This design was run with modified .lib files in place of the original ASAP7 PDK's. Gate delays, capacitances and power were changed (see the excerpt below), so these are not the results of the original ASAP7. The PDK's .lef, .gds and wire RC files are unchanged.

--- config.mk ---
export PLATFORM = asap7
export DESIGN_NAME = ccc_clk_div
export DESIGN_NICKNAME = d
export VERILOG_FILES = /design/src/rtl/ccc_div_pkg.sv /design/src/rtl/ccc_div_chan.sv /design/src/rtl/ccc_clk_div.sv
export SDC_FILE = /design/constraint.sdc
export NUM_CORES = 1
export LEC_CHECK = 0
export BUFFER_PORTS_ARGS = -buffer_cell BUFx2_ASAP7_75t_R
export CORE_ASPECT_RATIO = 0.8
export CORE_UTILIZATION = 50
export CORNER = TC
export CTS_BUF_LIST = BUFx4_ASAP7_75t_R BUFx8_ASAP7_75t_R
export CTS_CLUSTER_SIZE = 24
export DETAILED_ROUTE_END_ITERATION = 10
export PLACE_DENSITY_LB_ADDON = 0.08
export SYNTH_ARGS = -nofsm -noshare
export SYNTH_HDL_FRONTEND = slang
export SYNTH_HIERARCHICAL = 1
export SYNTH_MINIMUM_KEEP_SIZE = 0
export SYNTH_SLANG_ARGS = --single-unit
export TC_NLDM_LIB_FILES = /design/modified/asap7sc7p5t_AO_RVT_TT_nldm_211120.lib /design/modified/asap7sc7p5t_INVBUF_RVT_TT_nldm_220122.lib /design/modified/asap7sc7p5t_OA_RVT_TT_nldm_211120.lib /design/modified/asap7sc7p5t_SIMPLE_RVT_TT_nldm_211120.lib /design/modified/asap7sc7p5t_SEQ_RVT_TT_nldm_220123.lib
--- constraint.sdc ---
# times in ps, capacitances in fF
create_clock -name CLK -period 1575 [get_ports CLK]
set_input_delay 0 -clock CLK [delete_from_list [all_inputs] [get_ports CLK]]
set_output_delay 0 -clock CLK [all_outputs]
set_load 3 [all_outputs]
--- src/rtl/ccc_div_pkg.sv ---
// Shared lock-FSM states, ratio type and special ratio values for ccc_clk_div.
// Declarations only; no latency and no flow control.
package ccc_div_pkg;

   typedef enum logic [1:0] {
      ST_UNLOCK = 2'd0,
      ST_FILTER = 2'd1,
      ST_RUN    = 2'd2
   } lock_state_t;

   localparam int DIV_W_DEF = 8;

   typedef logic [DIV_W_DEF-1:0] ratio_t;

   // A ratio of 0 parks the channel; a ratio of 1 makes CE a constant high.
   localparam ratio_t DIV_OFF  = ratio_t'(0);
   localparam ratio_t DIV_PASS = ratio_t'(1);

   function automatic int cnt_width(input int n);
      return (n > 2) ? $clog2(n) : 1;
   endfunction

endpackage

--- src/rtl/ccc_div_chan.sv ---
// One clock-enable channel: ratio shadow, period counter and registered CE pulse.
// CE is a flop output; the channel is free-running with no backpressure.
module ccc_div_chan
   import ccc_div_pkg::*;
#(
   parameter int DIV_W = DIV_W_DEF
) (
   input  logic             i_clk,
   input  logic             i_rst,
   input  logic             i_run,
   input  logic             i_en,
   input  logic             i_sync,
   input  logic [DIV_W-1:0] i_div,
   output logic             o_ce
);

   localparam logic [DIV_W-1:0] C_OFF  = DIV_W'(DIV_OFF);
   localparam logic [DIV_W-1:0] C_PASS = DIV_W'(DIV_PASS);
   localparam logic [DIV_W-1:0] C_ONE  = DIV_W'(1);

   logic [DIV_W-1:0] r_cnt;
   logic [DIV_W-1:0] r_ratio;
   logic             r_act;
   logic             r_ce;

   logic             w_act;
   logic [DIV_W-1:0] w_cnt_inc;
   logic [DIV_W-1:0] w_last;

   // i_run is the lock FSM's next state, so r_cnt and r_ce describe the cycle being entered.
   assign w_act     = i_run & i_en;
   assign w_cnt_inc = r_cnt + C_ONE;
   assign w_last    = r_ratio - C_ONE;

   always_ff @(posedge i_clk or posedge i_rst) begin
      if (i_rst) begin
         r_cnt   <= '0;
         r_ratio <= '0;
         r_act   <= 1'b0;
         r_ce    <= 1'b0;
      end else begin
         r_act <= w_act;
         if (!w_act) begin
            r_cnt   <= '0;
            r_ratio <= i_div;
            r_ce    <= 1'b0;
         end else if (!r_act || (r_ratio == C_OFF)) begin
            r_cnt   <= '0;
            r_ratio <= i_div;
            r_ce    <= (i_div == C_PASS) && !i_sync;
         end else if (i_sync) begin
            r_cnt <= '0;
            r_ce  <= 1'b0;
         end else if (r_cnt == w_last) begin
            r_cnt   <= '0;
            r_ratio <= i_div;
            r_ce    <= (i_div == C_PASS);
         end else begin
            r_cnt <= w_cnt_inc;
            r_ce  <= (w_cnt_inc == w_last);
         end
      end
   end

   assign o_ce = r_ce;

endmodule

--- src/rtl/ccc_clk_div.sv ---
// PLL lock filter plus NUM_CH phase-aligned clock-enable dividers; LOCK has 2-cycle sync latency.
// All outputs registered, no backpressure; SYNC realignment only with CCC_DIV_ALIGN_EN defined.
module ccc_clk_div
   import ccc_div_pkg::*;
#(
   parameter int NUM_CH    = 4,
   parameter int DIV_W     = DIV_W_DEF,
   parameter int LOCK_FILT = 256
) (
   input  logic                    CLK,
   input  logic                    ARST,
   input  logic                    LOCK,
   input  logic [NUM_CH*DIV_W-1:0] DIV,
   input  logic [NUM_CH-1:0]       CH_EN,
   input  logic                    SYNC,
   output logic                    LOCKED,
   output logic                    RST_OUT,
   output logic [NUM_CH-1:0]       CE
);

   localparam int               FILT_W    = cnt_width(LOCK_FILT);
   localparam logic [FILT_W-1:0] FILT_ONE  = FILT_W'(1);
   localparam logic [FILT_W-1:0] FILT_LAST = FILT_W'(LOCK_FILT - 2);

   logic              r_lock_s1;
   logic              r_lock_s2;
   lock_state_t       r_state;
   logic [FILT_W-1:0] r_filt_cnt;
   logic              r_locked;
   logic              r_rst_out;

   lock_state_t       w_state_nxt;
   logic [FILT_W-1:0] w_filt_nxt;
   logic              w_run_nxt;
   logic              w_sync;

   always_ff @(posedge CLK or posedge ARST) begin
      if (ARST) begin
         r_lock_s1  <= 1'b0;
         r_lock_s2  <= 1'b0;
         r_state    <= ST_UNLOCK;
         r_filt_cnt <= '0;
         r_locked   <= 1'b0;
         r_rst_out  <= 1'b1;
      end else begin
         r_lock_s1  <= LOCK;
         r_lock_s2  <= r_lock_s1;
         r_state    <= w_state_nxt;
         r_filt_cnt <= w_filt_nxt;
         r_locked   <= w_run_nxt;
         r_rst_out  <= !w_run_nxt;
      end
   end

   // RUN is entered on the edge where the filter count becomes LOCK_FILT-1; loss of lock is not filtered.
   always_comb begin
      w_state_nxt = r_state;
      w_filt_nxt  = r_filt_cnt;
      case (r_state)
         ST_UNLOCK: begin
            if (r_lock_s2) begin
               w_state_nxt = ST_FILTER;
               w_filt_nxt  = '0;
            end
         end
         ST_FILTER: begin
            if (!r_lock_s2) begin
               w_state_nxt = ST_UNLOCK;
            end else begin
               w_filt_nxt = r_filt_cnt + FILT_ONE;
               if (r_filt_cnt == FILT_LAST) begin
                  w_state_nxt = ST_RUN;
               end
            end
         end
         ST_RUN: begin
            if (!r_lock_s2) begin
               w_state_nxt = ST_UNLOCK;
            end
         end
         default: begin
            w_state_nxt = ST_UNLOCK;
         end
      endcase
   end

   assign w_run_nxt = (w_state_nxt == ST_RUN);

`ifdef CCC_DIV_ALIGN_EN
   assign w_sync = SYNC;
`else
   logic w_sync_unused;
   assign w_sync_unused = SYNC;
   assign w_sync        = 1'b0;
`endif

   for (genvar g = 0; g < NUM_CH; g++) begin : g_chan
      ccc_div_chan #(
         .DIV_W (DIV_W)
      ) u_chan (
         .i_clk  (CLK),
         .i_rst  (ARST),
         .i_run  (w_run_nxt),
         .i_en   (CH_EN[g]),
         .i_sync (w_sync),
         .i_div  (DIV[g*DIV_W +: DIV_W]),
         .o_ce   (CE[g])
      );
   end

   assign LOCKED  = r_locked;
   assign RST_OUT = r_rst_out;

endmodule

--- asap7_excerpts/config.mk ---
# Some lines of asap7/config.mk
# The design's config.mk overrides what is set with ?=.
export DONT_USE_CELLS          = *x1p*_ASAP7* *xp*_ASAP7*
export DONT_USE_CELLS          += SDF* ICG*
export MIN_ROUTING_LAYER       ?= M2
export MIN_CLK_ROUTING_LAYER   ?= M4
export MAX_ROUTING_LAYER       ?= M7
--- asap7_excerpts/tech.lef ---
# Some lines of asap7/lef/asap7_tech_1x_201209.lef
LAYER M1
  TYPE ROUTING ;
  DIRECTION VERTICAL ;
  PITCH 0.036 ;
  WIDTH 0.018 ;
END M1
LAYER M2
  TYPE ROUTING ;
  DIRECTION HORIZONTAL ;
  WIDTH 0.018 ;
  PITCH 0.045 0.036 ;
END M2
LAYER M3
  TYPE ROUTING ;
  DIRECTION VERTICAL ;
  PITCH 0.036 ;
  WIDTH 0.018 ;
END M3
LAYER M4
  TYPE ROUTING ;
  DIRECTION HORIZONTAL ;
  PITCH 0.048 ;
  WIDTH 0.024 ;
END M4
LAYER M5
  TYPE ROUTING ;
  DIRECTION VERTICAL ;
  PITCH 0.048 ;
  WIDTH 0.024 ;
END M5
LAYER M6
  TYPE ROUTING ;
  DIRECTION HORIZONTAL ;
  PITCH 0.064 ;
  WIDTH 0.032 ;
END M6
LAYER M7
  TYPE ROUTING ;
  DIRECTION VERTICAL ;
  PITCH 0.064 ;
  WIDTH 0.032 ;
  TYPE ROUTING ;
  DIRECTION VERTICAL ;
END M7
# Some lines of asap7/lef/asap7sc7p5t_28_R_1x_220121a.lef
SITE asap7sc7p5t
  CLASS CORE ;
  SIZE 0.054 BY 0.270 ;
END asap7sc7p5t
--- asap7_excerpts/setRC.tcl ---
# Some lines of asap7/setRC.tcl
# kohm/um and fF/um, for estimates until the routed wires are extracted.
set_layer_rc -layer M2 -resistance 4.62311E-02 -capacitance 1.84542E-01
set_layer_rc -layer M3 -resistance 3.63251E-02 -capacitance 1.53955E-01
set_layer_rc -layer M4 -resistance 2.03083E-02 -capacitance 1.89434E-01
set_layer_rc -layer M5 -resistance 1.93005E-02 -capacitance 1.71593E-01
set_layer_rc -layer M6 -resistance 1.18619E-02 -capacitance 1.76146E-01
set_layer_rc -layer M7 -resistance 1.25311E-02 -capacitance 1.47030E-01
set_wire_rc -signal -resistance 3.23151E-02 -capacitance 1.73323E-01
set_wire_rc -clock -resistance 5.13971E-02 -capacitance 1.44549E-01
--- asap7_excerpts/modified/cells.lib ---
/* modified .lib: these are not the original PDK's values */
/* Excerpt of the modified library that the flow read. It holds, for a selection of cell families,
   the type with the most instances after synthesis (run 1). Some cells of the worst setup path
   after layout (run 1) are included. Some of that path's arcs have their delay table, with only the
   index points near the path's slews and loads. Where several tables fit an arc's edges, the
   slowest sets its delay; tables that set no delay on this path are left out. The other tables are
   samples, cut to their first index points. All files have the units and conditions of the first.
   Everything else is left out. */
/* /design/modified/asap7sc7p5t_AO_RVT_TT_nldm_211120.lib (modified) */
library (asap7sc7p5t_AO_RVT_TT_nldm_211120) {
  delay_model : table_lookup;
  capacitive_load_unit (1,ff);
  leakage_power_unit : "1pW";
  time_unit : "1ps";
  voltage_unit : "1V";
  input_threshold_pct_fall : 50;
  input_threshold_pct_rise : 50;
  nom_voltage : 0.7;
  output_threshold_pct_fall : 50;
  output_threshold_pct_rise : 50;
  slew_lower_threshold_pct_fall : 10;
  slew_lower_threshold_pct_rise : 10;
  slew_upper_threshold_pct_fall : 90;
  slew_upper_threshold_pct_rise : 90;
  lu_table_template (delay_template_7x7_x1) {
    variable_1 : input_net_transition;
    variable_2 : total_output_net_capacitance;
  }
  cell (AO21x1_ASAP7_75t_R) {
    area : 0.08748;
    leakage_power () {
      value : 90.9998;
    }
    pin (Y) {
      direction : output;
      function : "(A1 * A2) + (B)";
    }
    pin (A1) {
      direction : input;
      capacitance : 0.739513;
    }
    pin (A2) {
      direction : input;
      capacitance : 0.758127;
    }
    pin (B) {
      direction : input;
      capacitance : 0.75908;
    }
  }
  cell (AO21x2_ASAP7_75t_R) {
    area : 0.10206;
    pin (Y) {
      direction : output;
      function : "(A1 * A2) + (B)";
      timing () {
        related_pin : "A2";
        timing_sense : positive_unate;
        timing_type : combinational;
        cell_fall (delay_template_7x7_x1) {
          index_1 ("80, 160");
          index_2 ("1.44, 2.88");
          values ( \
            "60.9151, 66.1936", \
            "78.1495, 83.8011" \
          );
        }
      }
    }
    pin (A1) {
      direction : input;
      capacitance : 0.739931;
    }
    pin (A2) {
      direction : input;
      capacitance : 0.760494;
    }
    pin (B) {
      direction : input;
      capacitance : 0.761353;
    }
  }
}
/* /design/modified/asap7sc7p5t_INVBUF_RVT_TT_nldm_220122.lib (modified) */
library (asap7sc7p5t_INVBUF_RVT_TT_nldm_211120) {
  lu_table_template (delay_template_7x7_x1) {
    variable_1 : input_net_transition;
    variable_2 : total_output_net_capacitance;
  }
  cell (BUFx2_ASAP7_75t_R) {
    area : 0.0729;
    pin (Y) {
      direction : output;
      function : "A";
      timing () {
        related_pin : "A";
        timing_sense : positive_unate;
        timing_type : combinational;
        cell_fall (delay_template_7x7_x1) {
          index_1 ("5, 10, 20");
          index_2 ("1.44, 2.88, 5.76");
          values ( \
            "23.6403, 27.5427, 34.279", \
            "25.7975, 29.7276, 36.4648", \
            "30.5079, 34.3284, 40.9798" \
          );
        }
      }
    }
    pin (A) {
      direction : input;
      capacitance : 0.630449;
    }
  }
  cell (BUFx6f_ASAP7_75t_R) {
    area : 0.1458;
    leakage_power () {
      value : 163.709;
    }
    pin (Y) {
      direction : output;
      function : "A";
    }
    pin (A) {
      direction : input;
      capacitance : 1.41939;
    }
  }
  cell (INVx1_ASAP7_75t_R) {
    area : 0.04374;
    leakage_power () {
      value : 25.5794;
    }
    pin (Y) {
      direction : output;
      function : "!A";
      timing () {
        related_pin : "A";
        timing_sense : negative_unate;
        timing_type : combinational;
        cell_rise (delay_template_7x7_x1) {
          index_1 ("5, 10, 20");
          index_2 ("0.72, 1.44, 2.88");
          values ( \
            "7.45972, 10.6286, 16.8215", \
            "9.39531, 12.5452, 18.6979", \
            "12.5207, 16.4901, 22.8578" \
          );
        }
      }
    }
    pin (A) {
      direction : input;
      capacitance : 0.805906;
    }
  }
}
/* /design/modified/asap7sc7p5t_OA_RVT_TT_nldm_211120.lib (modified) */
library (asap7sc7p5t_OA_RVT_TT_nldm_211120) {
  lu_table_template (delay_template_7x7_x1) {
    variable_1 : input_net_transition;
    variable_2 : total_output_net_capacitance;
  }
  cell (OA211x2_ASAP7_75t_R) {
    area : 0.11664;
    leakage_power () {
      value : 134.679;
    }
    pin (Y) {
      direction : output;
      function : "(A1 * B * C) + (A2 * B * C)";
    }
    pin (A1) {
      direction : input;
      capacitance : 0.541782;
    }
    pin (A2) {
      direction : input;
      capacitance : 0.573768;
    }
    pin (B) {
      direction : input;
      capacitance : 0.437131;
    }
    pin (C) {
      direction : input;
      capacitance : 0.448944;
    }
  }
  cell (OAI21x1_ASAP7_75t_R) {
    area : 0.11664;
    pin (Y) {
      direction : output;
      function : "(!A1 * !A2) + (!B)";
      timing () {
        related_pin : "B";
        timing_sense : negative_unate;
        timing_type : combinational;
        when : "(!A1 * A2)";
        cell_fall (delay_template_7x7_x1) {
          index_1 ("10, 20, 40");
          index_2 ("5.76, 11.52, 23.04");
          values ( \
            "34.6821, 57.8813, 104.324", \
            "39.1432, 62.6003, 108.723", \
            "48.826, 72.1046, 118.118" \
          );
        }
      }
    }
    pin (A1) {
      direction : input;
      capacitance : 1.23476;
    }
    pin (A2) {
      direction : input;
      capacitance : 1.05727;
    }
    pin (B) {
      direction : input;
      capacitance : 1.38827;
    }
  }
}
/* /design/modified/asap7sc7p5t_SIMPLE_RVT_TT_nldm_211120.lib (modified) */
library (asap7sc7p5t_SIMPLE_RVT_TT_nldm_211120) {
  lu_table_template (delay_template_7x7_x1) {
    variable_1 : input_net_transition;
    variable_2 : total_output_net_capacitance;
  }
  power_lut_template (power_template_7x7_x1) {
    variable_1 : input_transition_time;
    variable_2 : total_output_net_capacitance;
  }
  cell (AND2x2_ASAP7_75t_R) {
    area : 0.08748;
    pin (Y) {
      direction : output;
      function : "(A * B)";
      timing () {
        related_pin : "A";
        timing_sense : positive_unate;
        timing_type : combinational;
        cell_rise (delay_template_7x7_x1) {
          index_1 ("20, 40, 80, 160");
          index_2 ("1.44, 2.88, 5.76, 11.52, 23.04");
          values ( \
            "23.8711, 27.5802, 34.0634, 46.1603, 69.7991", \
            "27.8189, 31.59, 38.1706, 50.3045, 73.95", \
            "33.4906, 37.4232, 44.0561, 56.2618, 80.0174", \
            "41.0139, 45.1215, 51.8821, 64.1738, 87.9415" \
          );
        }
      }
    }
    pin (A) {
      direction : input;
      capacitance : 0.705656;
    }
    pin (B) {
      direction : input;
      capacitance : 0.76843;
    }
  }
  cell (AND3x1_ASAP7_75t_R) {
    area : 0.08748;
    leakage_power () {
      value : 54.4104;
    }
    pin (Y) {
      direction : output;
      function : "(A * B * C)";
      internal_power () {
        related_pin : "C";
        rise_power (power_template_7x7_x1) {
          index_1 ("5, 10");
          index_2 ("0.72, 1.44, 2.88");
          values ( \
            "0.0923038, 0.0963302, 0.100658", \
            "0.0892685, 0.0931104, 0.097464" \
          );
        }
      }
    }
    pin (A) {
      direction : input;
      capacitance : 0.861042;
    }
    pin (B) {
      direction : input;
      capacitance : 0.807402;
    }
    pin (C) {
      direction : input;
      capacitance : 0.806343;
    }
  }
  cell (NAND2x1_ASAP7_75t_R) {
    area : 0.08748;
    leakage_power () {
      value : 74.8131;
    }
    pin (Y) {
      direction : output;
      function : "(!A) + (!B)";
      timing () {
        related_pin : "A";
        timing_sense : negative_unate;
        timing_type : combinational;
        cell_rise (delay_template_7x7_x1) {
          index_1 ("5, 10, 20");
          index_2 ("0.72, 1.44, 2.88");
          values ( \
            "17.1222, 22.0131, 31.5526", \
            "19.9526, 25.0041, 34.5117", \
            "25.9887, 30.9449, 40.5704" \
          );
        }
      }
    }
    pin (A) {
      direction : input;
      capacitance : 1.34665;
    }
    pin (B) {
      direction : input;
      capacitance : 1.34685;
    }
  }
  cell (NOR2x1_ASAP7_75t_R) {
    area : 0.08748;
    leakage_power () {
      value : 40.2108;
    }
    pin (Y) {
      direction : output;
      function : "(!A * !B)";
      timing () {
        related_pin : "A";
        timing_sense : negative_unate;
        timing_type : combinational;
        cell_rise (delay_template_7x7_x1) {
          index_1 ("5, 10");
          index_2 ("0.72, 1.44, 2.88");
          values ( \
            "15.4786, 20.1577, 29.3757", \
            "17.9862, 22.7023, 31.9682" \
          );
        }
      }
    }
    pin (A) {
      direction : input;
      capacitance : 1.00136;
    }
    pin (B) {
      direction : input;
      capacitance : 1.01718;
    }
  }
  cell (OR3x1_ASAP7_75t_R) {
    area : 0.08748;
    leakage_power () {
      value : 49.3933;
    }
    pin (Y) {
      direction : output;
      function : "(A) + (B) + (C)";
    }
    pin (A) {
      direction : input;
      capacitance : 0.63883;
    }
    pin (B) {
      direction : input;
      capacitance : 0.597307;
    }
    pin (C) {
      direction : input;
      capacitance : 0.597616;
    }
  }
  cell (OR5x1_ASAP7_75t_R) {
    area : 0.11664;
    pin (Y) {
      direction : output;
      function : "(A) + (B) + (C) + (D) + (E)";
      timing () {
        related_pin : "D";
        timing_sense : positive_unate;
        timing_type : combinational;
        cell_fall (delay_template_7x7_x1) {
          index_1 ("40, 80");
          index_2 ("0.72, 1.44, 2.88");
          values ( \
            "82.7477, 90.0555, 101.74", \
            "91.5357, 99.033, 110.989" \
          );
        }
      }
    }
    pin (A) {
      direction : input;
      capacitance : 0.557994;
    }
    pin (B) {
      direction : input;
      capacitance : 0.50724;
    }
    pin (C) {
      direction : input;
      capacitance : 0.505446;
    }
    pin (D) {
      direction : input;
      capacitance : 0.506127;
    }
    pin (E) {
      direction : input;
      capacitance : 0.54642;
    }
  }
  cell (TIEHIx1_ASAP7_75t_R) {
    area : 0.04374;
    leakage_power () {
      value : 0.377038;
    }
    pin (H) {
      direction : output;
      function : "1";
    }
  }
  cell (XNOR2x2_ASAP7_75t_R) {
    area : 0.16038;
    leakage_power () {
      value : 113.538;
    }
    pin (Y) {
      direction : output;
      function : "(A * B) + (!A * !B)";
      timing () {
        related_pin : "A";
        timing_sense : positive_unate;
        timing_type : combinational;
        when : "B";
        cell_rise (delay_template_7x7_x1) {
          index_1 ("5, 10, 20");
          index_2 ("1.44, 2.88");
          values ( \
            "20.78, 24.287", \
            "21.8756, 25.3821", \
            "24.009, 27.5038" \
          );
        }
      }
      internal_power () {
        related_pin : "B";
        when : "!A";
        rise_power (power_template_7x7_x1) {
          index_1 ("5, 10");
          index_2 ("1.44, 2.88, 5.76");
          values ( \
            "0.768815, 0.781121, 0.793213", \
            "0.762599, 0.774395, 0.786044" \
          );
        }
      }
    }
    pin (A) {
      direction : input;
      capacitance : 1.37144;
    }
    pin (B) {
      direction : input;
      capacitance : 1.32589;
    }
  }
}
/* /design/modified/asap7sc7p5t_SEQ_RVT_TT_nldm_220123.lib (modified) */
library (asap7sc7p5t_SEQ_RVT_TT_nldm_220123) {
  lu_table_template (delay_template_7x7) {
    variable_1 : input_net_transition;
    variable_2 : total_output_net_capacitance;
  }
  power_lut_template (passive_power_template_7x1) {
    variable_1 : input_transition_time;
  }
  cell (DFFASRHQNx1_ASAP7_75t_R) {
    area : 0.37908;
    leakage_power () {
      value : 129.85;
    }
    pin (QN) {
      direction : output;
      function : "IQN";
      timing () {
        related_pin : "CLK";
        timing_sense : non_unate;
        timing_type : rising_edge;
        cell_fall (delay_template_7x7) {
          index_1 ("10, 20, 40");
          index_2 ("2.88, 5.76");
          values ( \
            "82.045, 98.0257", \
            "86.0444, 102.028", \
            "92.7889, 108.777" \
          );
        }
      }
    }
    pin (CLK) {
      direction : input;
      capacitance : 0.453641;
      internal_power () {
        when : "(!D * !RESETN * !SETN * !QN)";
        rise_power (passive_power_template_7x1) {
          index_1 ("5, 10");
          values ( \
            "0.240313, 0.237697" \
          );
        }
      }
    }
    pin (D) {
      direction : input;
      capacitance : 0.550445;
    }
    pin (RESETN) {
      direction : input;
      capacitance : 0.724994;
    }
    pin (SETN) {
      direction : input;
      capacitance : 1.05786;
    }
    ff (IQN,IQNN) {
      clear : "!SETN";
      clocked_on : "CLK";
      next_state : "!D";
      preset : "!RESETN";
    }
  }
}
(results with the modified .lib)
* Use of the excerpt's cells after synthesis (run 1) *
instances and area
  cell                           count  area of all instances (µm²)
  DFFASRHQNx1                    85     32.222
  INVx1                          69     3.018
  AND3x1                         58     5.074
  XNOR2x2                        40     6.415
  AO21x1                         40     3.499
  OA211x2                        33     3.849
  NAND2x1                        26     2.274
  OR3x1                          25     2.187
  AND2x2                         24     2.100
  OAI21x1                        20     2.333
  AO21x2                         17     1.735
  BUFx6f                         12     1.750
  OR5x1                          7      0.816
  NOR2x1                         5      0.437
  BUFx2                          5      0.364
  TIEHIx1                        5      0.219
  types not in the excerpt (18)  122    16.155
  all cells                      593    84.447

* Slew, load and delay along the final worst setup path (run 1) *
With extracted wires. A load is pins plus wire; the timer also models wire resistance, so a delay can differ from the table's value at that load.

launch
  path kind = register -> register
  clock arrival at the launching flip-flop = 87.4 ps

arcs
  cell         timing arc  edge in and out  wire delay to the input (ps)  slew at the input (ps)  output load (fF)  cell delay (ps)
  DFFASRHQNx1  CLK->QN     rise->fall       0.0                           33.6                    4.10              97.2
  OR4x1        A->Y        fall->fall       0.3                           56.8                    3.11              90.1
  OR5x1        D->Y        fall->fall       0.2                           51.0                    1.66              94.3
  OR2x2        B->Y        fall->fall       0.2                           38.8                    2.15              55.7
  AOI21x1      A2->Y       fall->rise       0.1                           23.1                    5.27              46.6
  AND2x2       A->Y        rise->rise       0.2                           96.4                    3.96              41.3
  AND2x2       A->Y        rise->rise       0.6                           25.5                    6.33              35.9
  OAI21x1      B->Y        rise->fall       0.7                           35.8                    7.36              52.9
  AO21x2       A2->Y       fall->fall       0.8                           92.0                    0.92              61.5
  BUFx2        A->Y        fall->fall       0.1                           17.3                    0.80              27.5

at the end point
  arrival time = 693.8 ps
  required time = 1659.4 ps
  path slack = 965.7 ps

(results with the modified .lib)
==> results of run 1 <==
## what timing repair did
action                     4_1_cts  5_1_grt
hold buffers                   120        0
hold endpoints to repair       145        0
setup endpoints to repair        0        0
gates resized for setup          0        0
## flip-flops by register name, indices dropped and copies added (netlist names)
register and flops:
r_lock_s1 1, g_chan.u_chan/r_ratio 32, RST_OUT 1, g_chan.u_chan/r_act 4, g_chan.u_chan/o_ce 4, r_lock_s2 1, g_chan.u_chan/r_cnt 32, r_filt_cnt 8
r_state 1, LOCKED 1
## cells in the final DEF (no fill, tap or decap), types with 3 or more instances in the layout
master,count
AO32x1_ASAP7_75t_R,4
NAND3x1_ASAP7_75t_R,8
XNOR2x1_ASAP7_75t_R,4
AND3x1_ASAP7_75t_R,58
NOR2x1_ASAP7_75t_R,5
AND4x1_ASAP7_75t_R,4
AND5x1_ASAP7_75t_R,4
OAI21x1_ASAP7_75t_R,20
AND4x2_ASAP7_75t_R,8
OR5x1_ASAP7_75t_R,7
INVx2_ASAP7_75t_R,3
INVx1_ASAP7_75t_R,69
XNOR2x2_ASAP7_75t_R,40
AO21x2_ASAP7_75t_R,17
AND3x2_ASAP7_75t_R,4
DFFASRHQNx1_ASAP7_75t_R,85
OA21x2_ASAP7_75t_R,5
OR2x2_ASAP7_75t_R,7
OR3x1_ASAP7_75t_R,25
OA211x2_ASAP7_75t_R,33
OR4x1_ASAP7_75t_R,19
TIELOx1_ASAP7_75t_R,4
XOR2x2_ASAP7_75t_R,35
TIEHIx1_ASAP7_75t_R,85
AO21x1_ASAP7_75t_R,40
AO211x2_ASAP7_75t_R,4
BUFx2_ASAP7_75t_R,164
NAND2x1_ASAP7_75t_R,26
BUFx4_ASAP7_75t_R,9
AND2x2_ASAP7_75t_R,24
AO22x2_ASAP7_75t_R,4
## logic make-up after synthesis
kind of cell,share of synthesized area [%]
other cells,0.311
compound gates,16.8
flops,38.2
simple gates,22.4
xor+xnor,15.1
buf+inv,7.25
## routing by layer
layer  vias to the layer above  global-route usage (%)  wire, um
M1                        2420                       -         -
M2                        3422                    19.7       629
M3                         256                    18.5       802
M4                          30                    2.59       102
M5                           0                    1.64        27
M6                           0                       0         0
M7                           -                       0         0
## worst min-delay path, stage by stage
cell	delay, ps
BUFx2_ASAP7_75t_R	19
BUFx2_ASAP7_75t_R	23
BUFx2_ASAP7_75t_R	23
AND2x2_ASAP7_75t_R	24
BUFx2_ASAP7_75t_R	26
## worst max-delay path by stage
stage,start,end,slack [ps]
after floorplan,r_filt_cnt[2],g_chan[0].u_chan/o_ce,1038
after CTS,r_filt_cnt[2],g_chan[0].u_chan/r_ratio[2],969
after global routing,r_filt_cnt[2],g_chan[3].u_chan/r_ratio[2],950
after detailed placement,r_filt_cnt[2],g_chan[0].u_chan/o_ce,988
after global placement,r_filt_cnt[2],g_chan[3].u_chan/o_ce,989
final,r_filt_cnt[2],g_chan[0].u_chan/r_ratio[2],966
## cell type report
type / instances / area [um^2]
clock buffer: 11 / 1.27
fill: 893 / 63.0
timing repair buffer: 164 / 12.0
tap: 84 / 2.45
clock inverter: 5 / 0.365
inverter: 70 / 3.08
tie: 89 / 3.89
sequential: 85 / 32.2
multi-input combinational: 407 / 45.8
## power by group
group	internal, mW	switching (mW)	leakage (nW)
combinational	0.0159	0.0114	32.8
sequential	0.0386	0.00359	6.04
clock	0.0171	0.0233	0.813
total	0.0717	0.0383	39.6
## cells in the mapped netlist (all sizes together)
master	count	area [um^2]
DFFASRHQN	85	32.2
XNOR2	44	7.12
AND3	62	5.48
NAND2	26	2.27
AO21	57	5.23
TIELO	1	0.0437
XOR2	35	5.61
OA21	5	0.510
AND5	4	0.467
OR2	7	0.612
OAI21	20	2.33
OR3	25	2.19
OR5	7	0.816
BUF	25	3.05
OA211	33	3.85
OR4	19	1.94
AND4	12	1.34
AND2	24	2.10
NOR2	5	0.437
INV	70	3.08
TIEHI	5	0.219
AO32	4	0.467
NAND3	8	1.28
AO22	4	0.583
AO211	4	0.933
OAI22	1	0.146
AOI21	1	0.117
## metrics by stage
stage | utilization, % | power, mW
floorplan | - | 0.0628
global placement | 55.3 | 0.0652
detailed placement | 55.3 | 0.0655
CTS | 61.6 | 0.111
global route | 61.6 | 0.114
finish | 61.6 | 0.110
==> results.md, run 1 <==
Route:
- The detail-routed net length per standard cell is 1.71 um.
- The detailed-route via count is 6128.
- The residual antenna-violating net count after detailed routing is 0.
- The initial detailed-routing violation count is between 100 and 150.
- Dividing the detail-routed via count by the number of cells gives about 6.7.
- The total length of routed wires is 1560 um.
- The pre-antenna-repair detailed-routing pass consisted of 4 iterations.
- The post-detailed-route DRC marker count is 0.

Placed design:
- Prior to clock tree synthesis, the placed netlist has a worst setup slack of roughly 1000 ps.
- Including well taps, the total number of placed cells is 779.
- At the end of routability-driven placement, the weighted congestion stood at ~0.56.
- During placement, the flow inserted port buffers numbering 44.
- Detailed placement ended at an HPWL of roughly 1100 um.
- The post-detailed-placement cell area is 90.7 um^2.

Critical path:
- The cell family contributing the most delay on the critical path is simple AND/OR/NAND/NOR gates.
- The worst setup path is of the flop to flop kind.
- The worst setup path is captured at a flop.
- The largest single stage delay on the critical path is slightly below 100 ps.
- The worst register-to-register path has a setup slack of 966 ps.
- The critical path goes through OR4x1 > OR5x1 > OR2x2 > AOI21x1 > AND2x2 > AND2x2 > OAI21x1 > AO21x2 > BUFx2.
- The endpoint identified for the worst register-to-register timing path is g_chan[0].u_chan/r_ratio[2].
- STA classifies the critical path startpoint as a flop.
- The startpoint identified for the worst register-to-register timing path is r_filt_cnt[2].
- The worst-path maximum fanout is 9.
- The number of stages on the worst setup path is 9.
- The cell seen most often among critical-path stages is AND2x2_ASAP7_75t_R.
- Data on the critical path is required at its endpoint by 1659 ps.
- The logic depth of the worst register-to-register path is 9.
- The largest individual stage delay along the critical path comes from the cell DFFASRHQNx1_ASAP7_75t_R.
- The data arrival time of the critical path is 694 ps.
- The number of buffers and inverters on the critical path is 1.

Floorplanning:
- The die is 16.5 um wide.
- 46 I/O pins were placed.
- The total core area is between 150 and 200 um^2.
- The die covers 225 um^2.
- The initialized floorplan defines 42 standard-cell rows.
- The y dimension of the die is 13.6 um.
- Once the floorplan was initialized, standard cells occupied around half of the core.

Pwr:
- The highest ir drop seen on vdd is approximately 0.5 mV.
- The power per unit of standard cell area is 1090 mW/mm^2.
- The analysis attributes to cell leakage a power of a little under 40 nW.

Synth:
- Synthesis inferred 85 register bits.
- The number of standard cells after synthesis is 593.
- The cell area after synthesis is 84.4 um^2.
- Yosys printed 36 warnings.
- The number of distinct standard cells referenced by the synthesized netlist is 34.
- Sequential cells were found to cover a little under two fifths of the synthesized design area.
- The post-synthesis average cell area is around 0.14 um^2.

GRT:
- The largest net degree at the start of global routing is 19.
- The via count of the first global-routing pass is 5837.
- The global-route usage over all layers is under 10%.
- The total global routing overflow is 0.
- The first-pass GRT wire length is 2590 um.

Timing:
- The maximum clock frequency is 1640 MHz.
- The worst max-slew margin expressed relative to the limit is 46.9%.
- Adding up every negative setup slack in the final design gives 0 ps.
- Across all setup checks in the final design, the least slack found is 966 ps.
- Clock skew on the completed layout was measured at around 6.4 ps.
- Setup violations remaining at the end of the flow were counted as 0.
- Setup repair after global routing left no endpoint under its margin.
- The final hold slack is 5.30 ps.
- The number of hold violations in the final report is 0.
- The total count of max-transition violations in the final report is 0.
- For the pin with the worst max-slew slack, the measured transition is 170 ps.
- The share of the clock period used by the worst path after layout is 38.7%.
- The final critical path time including I/O delays and setup is 609 ps.

Hold path:
- The worst hold path belongs to the class primary input to flop.
- The path with the worst hold slack has its endpoint at g_chan[0].u_chan/r_act.
- The worst hold path startpoint is CH_EN[0].
- The worst hold path depth is 5.

Layout:
- The ratio of cells with drive above 1 in the final layout is 43.6%.
- The final instance area is slightly above 100 um^2.
- The layout overhead on the synthesized area is 19.7%.
- The number of nets in the finished design is 866.
- The non-filler instance count after layout is ~920.
- The number of antenna repair diodes is 0.

Clock network:
- Once the clock tree was built, the setup fixing pass inserted 0 buffers.
- The clock input transition at the sequential cells of the worst setup and hold paths is 34 ps.
- The clock tree buffer depth is 2.
- Clock tree synthesis inserted a total of 9 buffers.
- The number of sinks driven by the clock tree is 85.
- The insertion delay of the later-clocked pin in the worst-skew pair is roughly 89 ps.
- The CTS H-tree depth is 3.
- Clock tree synthesis selected as its root buffer the cell BUFx4_ASAP7_75t_R.
- TritonCTS built the clock tree.

Run:
- The tool flagged a number of max-cap violations equal to 0.

Run status:
- The run finished with clean final reports.
Note: power is estimated with default switching activity, not from simulation.
==> inputs of run 2 (changes only) <==
==> constraint.sdc (replaced) <==
# times in ps, capacitances in fF
create_clock -name CLK -period 500 [get_ports CLK]
set_input_delay 0 -clock CLK [delete_from_list [all_inputs] [get_ports CLK]]
set_output_delay 0 -clock CLK [all_outputs]
set_load 3 [all_outputs]
(results with the modified .lib)
==> run 2 against run 1 <==
Against the previous run:
- fmax increased by 12%
- critical endpoint is now g_chan[1].u_chan/r_ratio[2]
- register-to-register slack got worse by 1000 ps
- highest routed layer unchanged
- first-iteration DRC count rose by 60%
- wire length increased by 5.7%
- non-clock buffer count grew 26
- sequential share of layout area decreased by 1.2 points
- final cell count is 3.2% higher
- combinational power rose to 3.3 times the previous value
- sequential power grew to 3.1 times the previous value
- clock power rose to 3.1 times the previous value
- the flow now finishes with violations (negative setup slack)
- via count grew 3.6%
- die area did not move
==> results.md, run 2 (synthesis gave the netlist of run 1 again) <==
Run status:
- The flow ran to the end, but the final reports show violations.
- The final reports fail on negative setup slack.

Layout:
- The top cell types in the final layout, fill and taps aside, are 162 x BUFx2_ASAP7_75t_R, 85 x DFFASRHQNx1_ASAP7_75t_R, 85 x TIEHIx1_ASAP7_75t_R.
- The number of nets in the finished design came to 896 (+3.5%).
- The multi-input combinational cell area was 47.1 um^2 (+2.8%).
- The number of antenna repair diodes is 0 (unchanged).
- The ratio of cells with drive above 1 in the final layout came to 45.9% (+2.4 points).
- Relative to the synthesized area, the layout overhead comes to 24.4%.
- The utilization after layout came to 64.0% (+2.4 points).
- The area taken by flip-flops and latches is 32.2 um^2 (unchanged).
- The largest registers in the layout are g_chan.u_chan/r_cnt: 32 flops, g_chan.u_chan/r_ratio: 32 flops, r_filt_cnt: 8 flops.
- The number of inserted filler cells in the final layout came to 905 (+1.3%).
- The most common cell after layout, fill and taps aside is BUFx2_ASAP7_75t_R.

Timing:
- The worst max-slew margin expressed relative to the limit was 46.9% (about the same).
- The number of hold violations in the final report was 0 (unchanged).
- The maximum clock frequency is 1830 MHz (+12%).
- The worst path setup slack after routing is -45.3 ps (-1011 ps).
- The transition at the pin with the smallest max-transition slack is 170 ps (-0.0165 ps).
- The share of the clock period used by the worst path after layout is 109% (+70 points).
- The final count of negative-setup-slack endpoints is 68 (+68).
- The maximum clock skew at final layout came to 5.44 ps (-0.945 ps).
- The total count of max-transition violations in the final report is 0 (unchanged).
- Setup repair after global routing could not meet its margin everywhere.
- The final total negative setup slack is -1393 ps (-1393 ps).
- The final critical path time including I/O delays and setup came to 545 ps (-64.0 ps).

Critical path:
- The logic depth of the worst register-to-register path is 9 (unchanged).
- The endpoint type of the worst setup path is a flop.
- The startpoint of the most critical register-to-register path is r_filt_cnt[5].
- The critical path class is flop to flop.
- In this run the critical register-to-register path is captured at g_chan[1].u_chan/r_ratio[2].
- The critical path launch point is r_filt_cnt[5].
- The timing endpoint of the critical path is g_chan[1].u_chan/r_ratio[2].
- The required time at the endpoint of the critical path came to 566 ps (-1093 ps).
- The flop-to-flop setup slack is -45 ps (-1011 ps).
- The worst-path maximum fanout is 5 (-4).
- The data arrival time of the critical path came to 612 ps (-82 ps).
- The nature of the critical path startpoint is a flop.

Route:
- The detail-routed net length per standard cell is 1.75 um (+2.5%).
- The initial detailed-routing violation count is 162 (+60%).
- The post-detailed-route DRC marker count came to 0 (unchanged).
- The average via count per standard cell was 6.72 (+0.41%).
- The number of search-and-repair iterations in the first detailed-routing pass was 4 (unchanged).
- The total length of routed wires is 1650 um (+5.7%).
- The residual antenna-violating net count after detailed routing is 0 (unchanged).
- The detailed-route via count is 6348 (+3.6%).

Floorplanning:
- The total core area is 164 um^2 (unchanged).
- The y dimension of the die is 13.6 um (unchanged).
- The starting density of the core is 51.5% (unchanged).
- The number of top-level pins came to 46 (unchanged).
- The number of standard-cell rows in the floorplan was 42 (unchanged).
- The width of the die is 16.5 um (unchanged).
- The die area came to 225 um^2 (unchanged).

Placed design:
- The post-DP HPWL came to 1180 um (+4.4%).
- The total of buffers placed on input and output ports was 44 (unchanged).
- The global placement routability congestion was 0.569 (+2.0%).

Clock network:
- The clock input transition at the sequential cells of the worst setup and hold paths was 31 ps (-2 ps).
- The root buffer selected by CTS is BUFx4_ASAP7_75t_R.
- The number of sinks driven by the clock tree is 85 (unchanged).
- The insertion delay of the later-clocked pin in the worst-skew pair is 87 ps (-2 ps).
- The CTS H-tree depth is 3 (unchanged).
- The clock tree buffer depth is 2 (unchanged).
- The number of CTS-inserted buffers is 9 (unchanged).
- TritonCTS built the clock tree.

GRT:
- The largest net degree at the start of global routing is 19 (unchanged).
- The first-pass GRT wire length was 2660 um (+2.6%).
- The global-route usage over all layers came to 9.11% (+0.37 points).
- The via count of the first global-routing pass is 5846 (+0.15%).
- The total global routing overflow is 0 (unchanged).

Hold path:
- The worst hold path startpoint is CH_EN[2].
- The path category of the worst min-delay check is primary input to flop.

Pwr:
- The power per unit of standard cell area is 3320 mW/mm^2 (+200%).
- The highest ir drop seen on vdd is 1.60 mV (+220%).
- The leakage power total came to 43.5 nW (+9.7%).

Run:
- The number of maximum-capacitance violations came to 0 (unchanged).
==> run 2: cell count changes in the layout (fill, tap and decap cells not counted), moves of 2 or more <==
cell | before | now
AND2x2_ASAP7_75t_R | 24 | 20
AND2x4_ASAP7_75t_R | 0 | 8
AND3x1_ASAP7_75t_R | 58 | 54
AND3x4_ASAP7_75t_R | 0 | 4
BUFx2_ASAP7_75t_R | 164 | 162
BUFx3_ASAP7_75t_R | 0 | 21
BUFx6f_ASAP7_75t_R | 0 | 7
==> run 2: timing repair <==
action | 4_1_cts | 5_1_grt
hold buffers | 118 | 0
hold endpoints to repair | 136 | 0
resized for setup | 6 | 18
pin swaps | 9 | 20
setup buffers | 2 | 4
gates cloned | 2 | 2
setup endpoints to repair | 68 | 68
==> run 2: how the worst min path moves through the flow <==
stage,end,slack [ps],depth (start not counted)
final,g_chan[2].u_chan/r_act,8,5
after global routing,g_chan[2].u_chan/r_act,4,5
after CTS,g_chan[2].u_chan/r_act,4,5
after detailed placement,r_lock_s1,8,1
after global placement,r_lock_s1,8,1
after floorplan,r_lock_s1,-12,0
==> run 2: where the power goes <==
group | switching (mW) | total, mW | leakage (nW) | internal [mW]
Clock | 0.0693 | 0.125 | 0.784 | 0.0559
Sequential | 0.0103 | 0.132 | 6.04 | 0.122
Combinational | 0.0384 | 0.0910 | 36.6 | 0.0525
==> run 2: final cells by class <==
type	count	share of cell area, %
clock inverter	3	0.208
tap	84	2.33
multi-input combinational	411	44.9
inverter	70	2.93
sequential	85	30.7
timing repair buffer	190	14.0
tie	89	3.71
clock buffer	12	1.31
==> run 2: through the flow <==
stage / hold slack, ps / cell area [um^2] / power (mW) / std cells / setup slack [ps]
floorplan: -12.3 / 88.1 / 0.198 / 676 / -27.1
global placement: 8.29 / 92.7 / 0.208 / 801 / -26.4
detailed placement: 8.15 / 92.7 / 0.209 / 801 / -36.9
CTS: 3.74 / 104 / 0.348 / 938 / -40.0
global route: 4.34 / 105 / 0.360 / 944 / -58.0
finish: 8.47 / 105 / 0.348 / 944 / -45.3
==> run 2: metal layers <==
layer	GRT usage [%]	routed length [um]	up-vias
M7	0	0	-
M6	0	0	0
M5	2.14	39	0
M4	2.56	110	37
M3	18.2	823	274
M2	21.6	677	3553
M1	-	-	2484
==> run 2: worst max-delay path: stages, from the launching register on <==
cell and delay [ps]:
DFFASRHQNx1_ASAP7_75t_R 81, OR4x1_ASAP7_75t_R 78, OR5x1_ASAP7_75t_R 91, OR2x2_ASAP7_75t_R 53, AOI21x1_ASAP7_75t_R 50, AND2x2_ASAP7_75t_R 49, BUFx3_ASAP7_75t_R 31, AND2x2_ASAP7_75t_R 24
OA211x2_ASAP7_75t_R 41, AO21x2_ASAP7_75t_R 27
==> inputs of run 3 (changes only) <==
--- a/config.mk
+++ b/config.mk
@@ -5,6 +5,7 @@
 export SDC_FILE = /design/constraint.sdc
 export NUM_CORES = 1
 export LEC_CHECK = 0
+export ABC_AREA = 1
 export BUFFER_PORTS_ARGS = -buffer_cell BUFx2_ASAP7_75t_R
 export CORE_ASPECT_RATIO = 0.8
 export CORE_UTILIZATION = 50
(results with the modified .lib)
==> run 3 against run 2 <==
Against the previous run:
- the run now ends clean
- final area up 2.6%
- register-to-register slack better by 63 ps
- clock power up 6%
- sequential share of layout area down 0.79 points
==> results.md, run 3 <==
Run status:
- The flow ran to the end, and the final reports show no timing, DRC or antenna violations.

Synth:
- The post-synthesis average cell area is 0.143 um^2 (+0.54%).
- Yosys attributes the largest share of cell area to DFFASRHQNx1_ASAP7_75t_R 37%, XOR2x2_ASAP7_75t_R 14%, OAI21x1_ASAP7_75t_R 11%, AND3x1_ASAP7_75t_R 7.1%, AND2x2_ASAP7_75t_R 6.0%.
- In the synthesized netlist the dominant register cell turns out to be DFFASRHQNx1_ASAP7_75t_R.
- The cell area after synthesis is 86.5 um^2 (+2.4%).
- The register bit count reported by yosys is 85 (unchanged).
- The fraction of registers with async set or reset after synthesis was 100% (unchanged).
- Yosys instantiated no cell more often than DFFASRHQNx1_ASAP7_75t_R.
- The number of distinct standard cells referenced by the synthesized netlist is 26 (-24%).
- The area share of the largest cell type after synthesis is 37.3% (-0.89 points).
- Counting instances in the post-synthesis netlist gives the leading cell types as 85 x DFFASRHQNx1_ASAP7_75t_R, 82 x OAI21x1_ASAP7_75t_R, 77 x XOR2x2_ASAP7_75t_R, 70 x AND3x1_ASAP7_75t_R, 68 x INVx1_ASAP7_75t_R.
- The count of yosys warnings during synthesis is 36 (unchanged).
- The number of standard cells after synthesis is 604 (+1.9%).
- The biggest area consumer among synthesized cells is DFFASRHQNx1_ASAP7_75t_R.
- The sequential cell area fraction in the yosys report was 37.3% (-0.89 points).

Hold path:
- The path category of the worst min-delay check is primary input to flop.
- The worst hold path endpoint is g_chan[2].u_chan/r_ratio[7].
- The worst hold path depth is 6 (+1).
- The worst hold path begins at DIV[23].

Layout:
- The number of antenna repair diodes is 0 (unchanged).
- The utilization after layout was 63.4% (-0.55 points).
- The ratio of cells with drive above 1 in the final layout is 45.3% (-0.64 points).
- Leaving out fill and tap cells, the most frequent cell in the layout is BUFx2_ASAP7_75t_R.
- The area growth from synthesis to layout is 24.7%.
- The number of nets in the finished design is 927 (+3.5%).
- In the final layout, the registers with the most flip-flops are g_chan.u_chan/r_cnt: 32 flops, g_chan.u_chan/r_ratio: 32 flops, r_filt_cnt: 8 flops.
- The non-filler instance count after layout is 978 (+3.6%).
- The top cell types in the final layout, fill and taps aside, are 193 x BUFx2_ASAP7_75t_R, 85 x DFFASRHQNx1_ASAP7_75t_R, 85 x TIEHIx1_ASAP7_75t_R.

Pwr:
- The post-layout total power was 368 uW (+5.6%).
- The switching part of the total power was 33.8% (-0.057 points).
- The highest ir drop seen on vdd is 1.96 mV (+23%).
- The combinational fraction of design power was 28.4% (+2.3 points).
- The internal power is 243 uW (+5.7%).
- The proportion of power drawn by the clock network was 35.9% (about the same).
- The power spent charging and discharging nets is 124 uW (+5.5%).
- The power per unit of standard cell area was 3410 mW/mm^2 (+2.9%).
- The share of total power in sequential cells was 35.8% (-2.1 points).
- The leakage power total is 40.6 nW (-6.5%).

Timing:
- The final critical path time including I/O delays and setup came to 483 ps (-62.5 ps).
- The total count of max-transition violations in the final report is 0 (unchanged).
- The share of the clock period used by the worst path after layout is 96.6% (-13 points).
- The maximum clock skew at final layout is 6.85 ps (+1.41 ps).
- The number of hold violations in the final report came to 0 (unchanged).
- Setup repair after global routing left no endpoint under its margin.
- The maximum clock frequency is 2070 MHz (+13%).
- The final count of negative-setup-slack endpoints is 0 (-100%).
- The final total negative setup slack is 0 ps (+1393 ps).
- The worst max-slew margin expressed relative to the limit came to 47.1% (+0.21 points).
- The final hold slack is 4.89 ps (-3.58 ps).
- The transition at the pin with the smallest max-transition slack is 169 ps (-0.686 ps).

GRT:
- The M2 track demand over resource in global routing is 20.1% (-1.5 points).
- The M4 demand-to-capacity share in global routing came to 2.46% (-0.098 points).
- The total global routing overflow was 0 (unchanged).
- The global-route usage over all layers is 8.70% (-0.41 points).
- The via count of the first global-routing pass was 5838 (-0.14%).
- The first-pass GRT wire length is 2680 um (+0.87%).
- The M3 routing resource usage after global routing is 17.8% (-0.36 points).
- The largest net degree at the start of global routing is 19 (unchanged).
- The global-route layer with the greatest usage is M2.

Critical path:
- The data arrival time of the critical path came to 547 ps (-65 ps).
- The worst-path maximum fanout was 9 (+4).
- The flop-to-flop setup slack is 17 ps (+63 ps).
- The worst setup path is captured at a flop.
- The critical path is of the flop to flop type.
- The worst setup path is launched from a flop.
- The logic depth of the worst register-to-register path was 11 (+2).
- The required time at the endpoint of the critical path is 564 ps (-2 ps).
- The worst register-to-register path begins at r_filt_cnt[3].
- The end of the worst register-to-register path is g_chan[3].u_chan/r_ratio[2].

Clock network:
- The number of sinks driven by the clock tree came to 85 (unchanged).
- The number of CTS-inserted buffers is 9 (unchanged).
- The TritonCTS clock tree is done.
- The clock input transition at the sequential cells of the worst setup and hold paths is 31 ps (about the same).
- The tree is rooted in a BUFx4_ASAP7_75t_R.
- The CTS H-tree depth is 3 (unchanged).
- The insertion delay of the later-clocked pin in the worst-skew pair is 89 ps (about the same).
- The clock tree buffer depth is 2 (unchanged).

Route:
- The total length of routed wires was 1560 um (-5.7%).
- The residual antenna-violating net count after detailed routing is 0 (unchanged).
- The post-detailed-route DRC marker count is 0 (unchanged).
- The detail-routed net length per standard cell is 1.59 um (-9.0%).
- The detailed-route via count is 5937 (-6.5%).
- The initial detailed-routing violation count was 111 (-31%).
- The number of search-and-repair iterations in the first detailed-routing pass came to 4 (unchanged).
- The average via count per standard cell is 6.07 (-9.7%).

Placed design:
- The total placed cells including tap cells is 813 (+1.5%).
- The total of buffers placed on input and output ports is 44 (unchanged).
- The post-DP HPWL is 1090 um (-7.1%).
- The global placement routability congestion was 0.562 (-1.1%).

Floorplanning:
- The starting density of the core is 50.9% (-0.56 points).
- The width of the die is 16.7 um (+1.1%).
- The y dimension of the die is 13.8 um (+1.0%).
- The number of top-level pins is 46 (unchanged).
- The die area is 230 um^2 (+2.1%).
- The total core area came to 170 um^2 (+3.5%).
- The number of standard-cell rows in the floorplan came to 43 (+2.4%).

Run:
- The number of maximum-capacitance violations was 0 (unchanged).
[run 3: changes by cell type after synthesis, sizes merged, moves of 25 or more]
cell   delta
OAI21    +62
NOR2     +32
OA211    -33
XOR2     +58
AND2     +53
XNOR2    -40
OR3      -25
AO21     -47
NAND2    -26
[run 3: power by group through the flow]
stage | combinational (mW) | sequential (mW) | clock, mW
global placement | 0.0823 | 0.136 | 0
finish | 0.104 | 0.132 | 0.132
CTS | 0.103 | 0.132 | 0.134
detailed placement | 0.0830 | 0.136 | 0
floorplan | 0.0706 | 0.135 | 0
global route | 0.109 | 0.132 | 0.140
[run 3: worst max-delay path by stage]
stage / startpoint / end / slack [ps] / cells past startpoint
2_1_floorplan: r_filt_cnt[3] / g_chan[0].u_chan/r_ratio[2] / 84 / 10
3_3_place_gp: r_filt_cnt[3] / g_chan[0].u_chan/r_ratio[5] / 55 / 10
3_5_place_dp: r_filt_cnt[3] / g_chan[2].u_chan/r_ratio[1] / 48 / 10
4_1_cts: r_filt_cnt[3] / g_chan[0].u_chan/r_ratio[1] / 18 / 11
5_1_grt: r_filt_cnt[3] / g_chan[3].u_chan/r_ratio[2] / 0.4 / 11
6_report: r_filt_cnt[3] / g_chan[3].u_chan/r_ratio[2] / 17 / 11
[run 3: layout make-up]
cell class              count  area [um^2]
fillers                   884         62.1
multi-input cells         418         48.8
flip-flops and latches     85         32.2
repair buffers            193         14.1
inverters                  87         4.37
tie cells                  93         4.07
well taps                  86         2.51
clock buffers              13         1.55
clock inverters             3        0.175
[run 3: routing by layer]
metal / share of wire [%] / up-vias / wire length [um]
M1: - / 2386 / -
M2: 40 / 3272 / 624
M3: 51 / 245 / 799
M4: 6.3 / 34 / 98
M5: 2.2 / 0 / 34
M6: 0 / 0 / 0
M7: 0 / - / 0
[run 3: critical path, cell delays in order, from the launching register on]
cell and delay (ps):
DFFASRHQNx1_ASAP7_75t_R 95, NOR2x2_ASAP7_75t_R 50, AND2x4_ASAP7_75t_R 37, AND4x2_ASAP7_75t_R 22, OAI21x1_ASAP7_75t_R 33, INVx3_ASAP7_75t_R 29
AND2x2_ASAP7_75t_R 33, AND2x2_ASAP7_75t_R 25, INVx1_ASAP7_75t_R 55, OAI21x1_ASAP7_75t_R 27, BUFx2_ASAP7_75t_R 36, OAI21x1_ASAP7_75t_R 12
[run 3: what timing repair did]
action | 4_1_cts | 5_1_grt
resized for setup | 0 | 2
setup buffers | 0 | 0
hold buffers | 147 | 2
setup endpoints to repair | 0 | 8
endpoints found under the hold margin | 158 | 3
[run 3: logic make-up (layout without fill, tap and decap cells)]
group | Yosys count | count (layout) | share of synthesized area (%)
and+or+nand+nor | 206 | 206 | 23.0
other | 6 | 93 | 0.303
DFF | 85 | 85 | 37.3
AOI/OAI and AO/OA | 115 | 115 | 15.2
buffers and inverters | 95 | 296 | 5.97
xor gates and xnor gates | 97 | 97 | 18.3
[run 3: per-stage QoR]
stage	setup WS (ps)	instance area, um^2
after floorplan	83.9	90.3
after global placement	54.7	95.2
after detailed placement	47.9	95.2
after CTS	18.4	108
after global routing	0.397	108
final	17.2	108
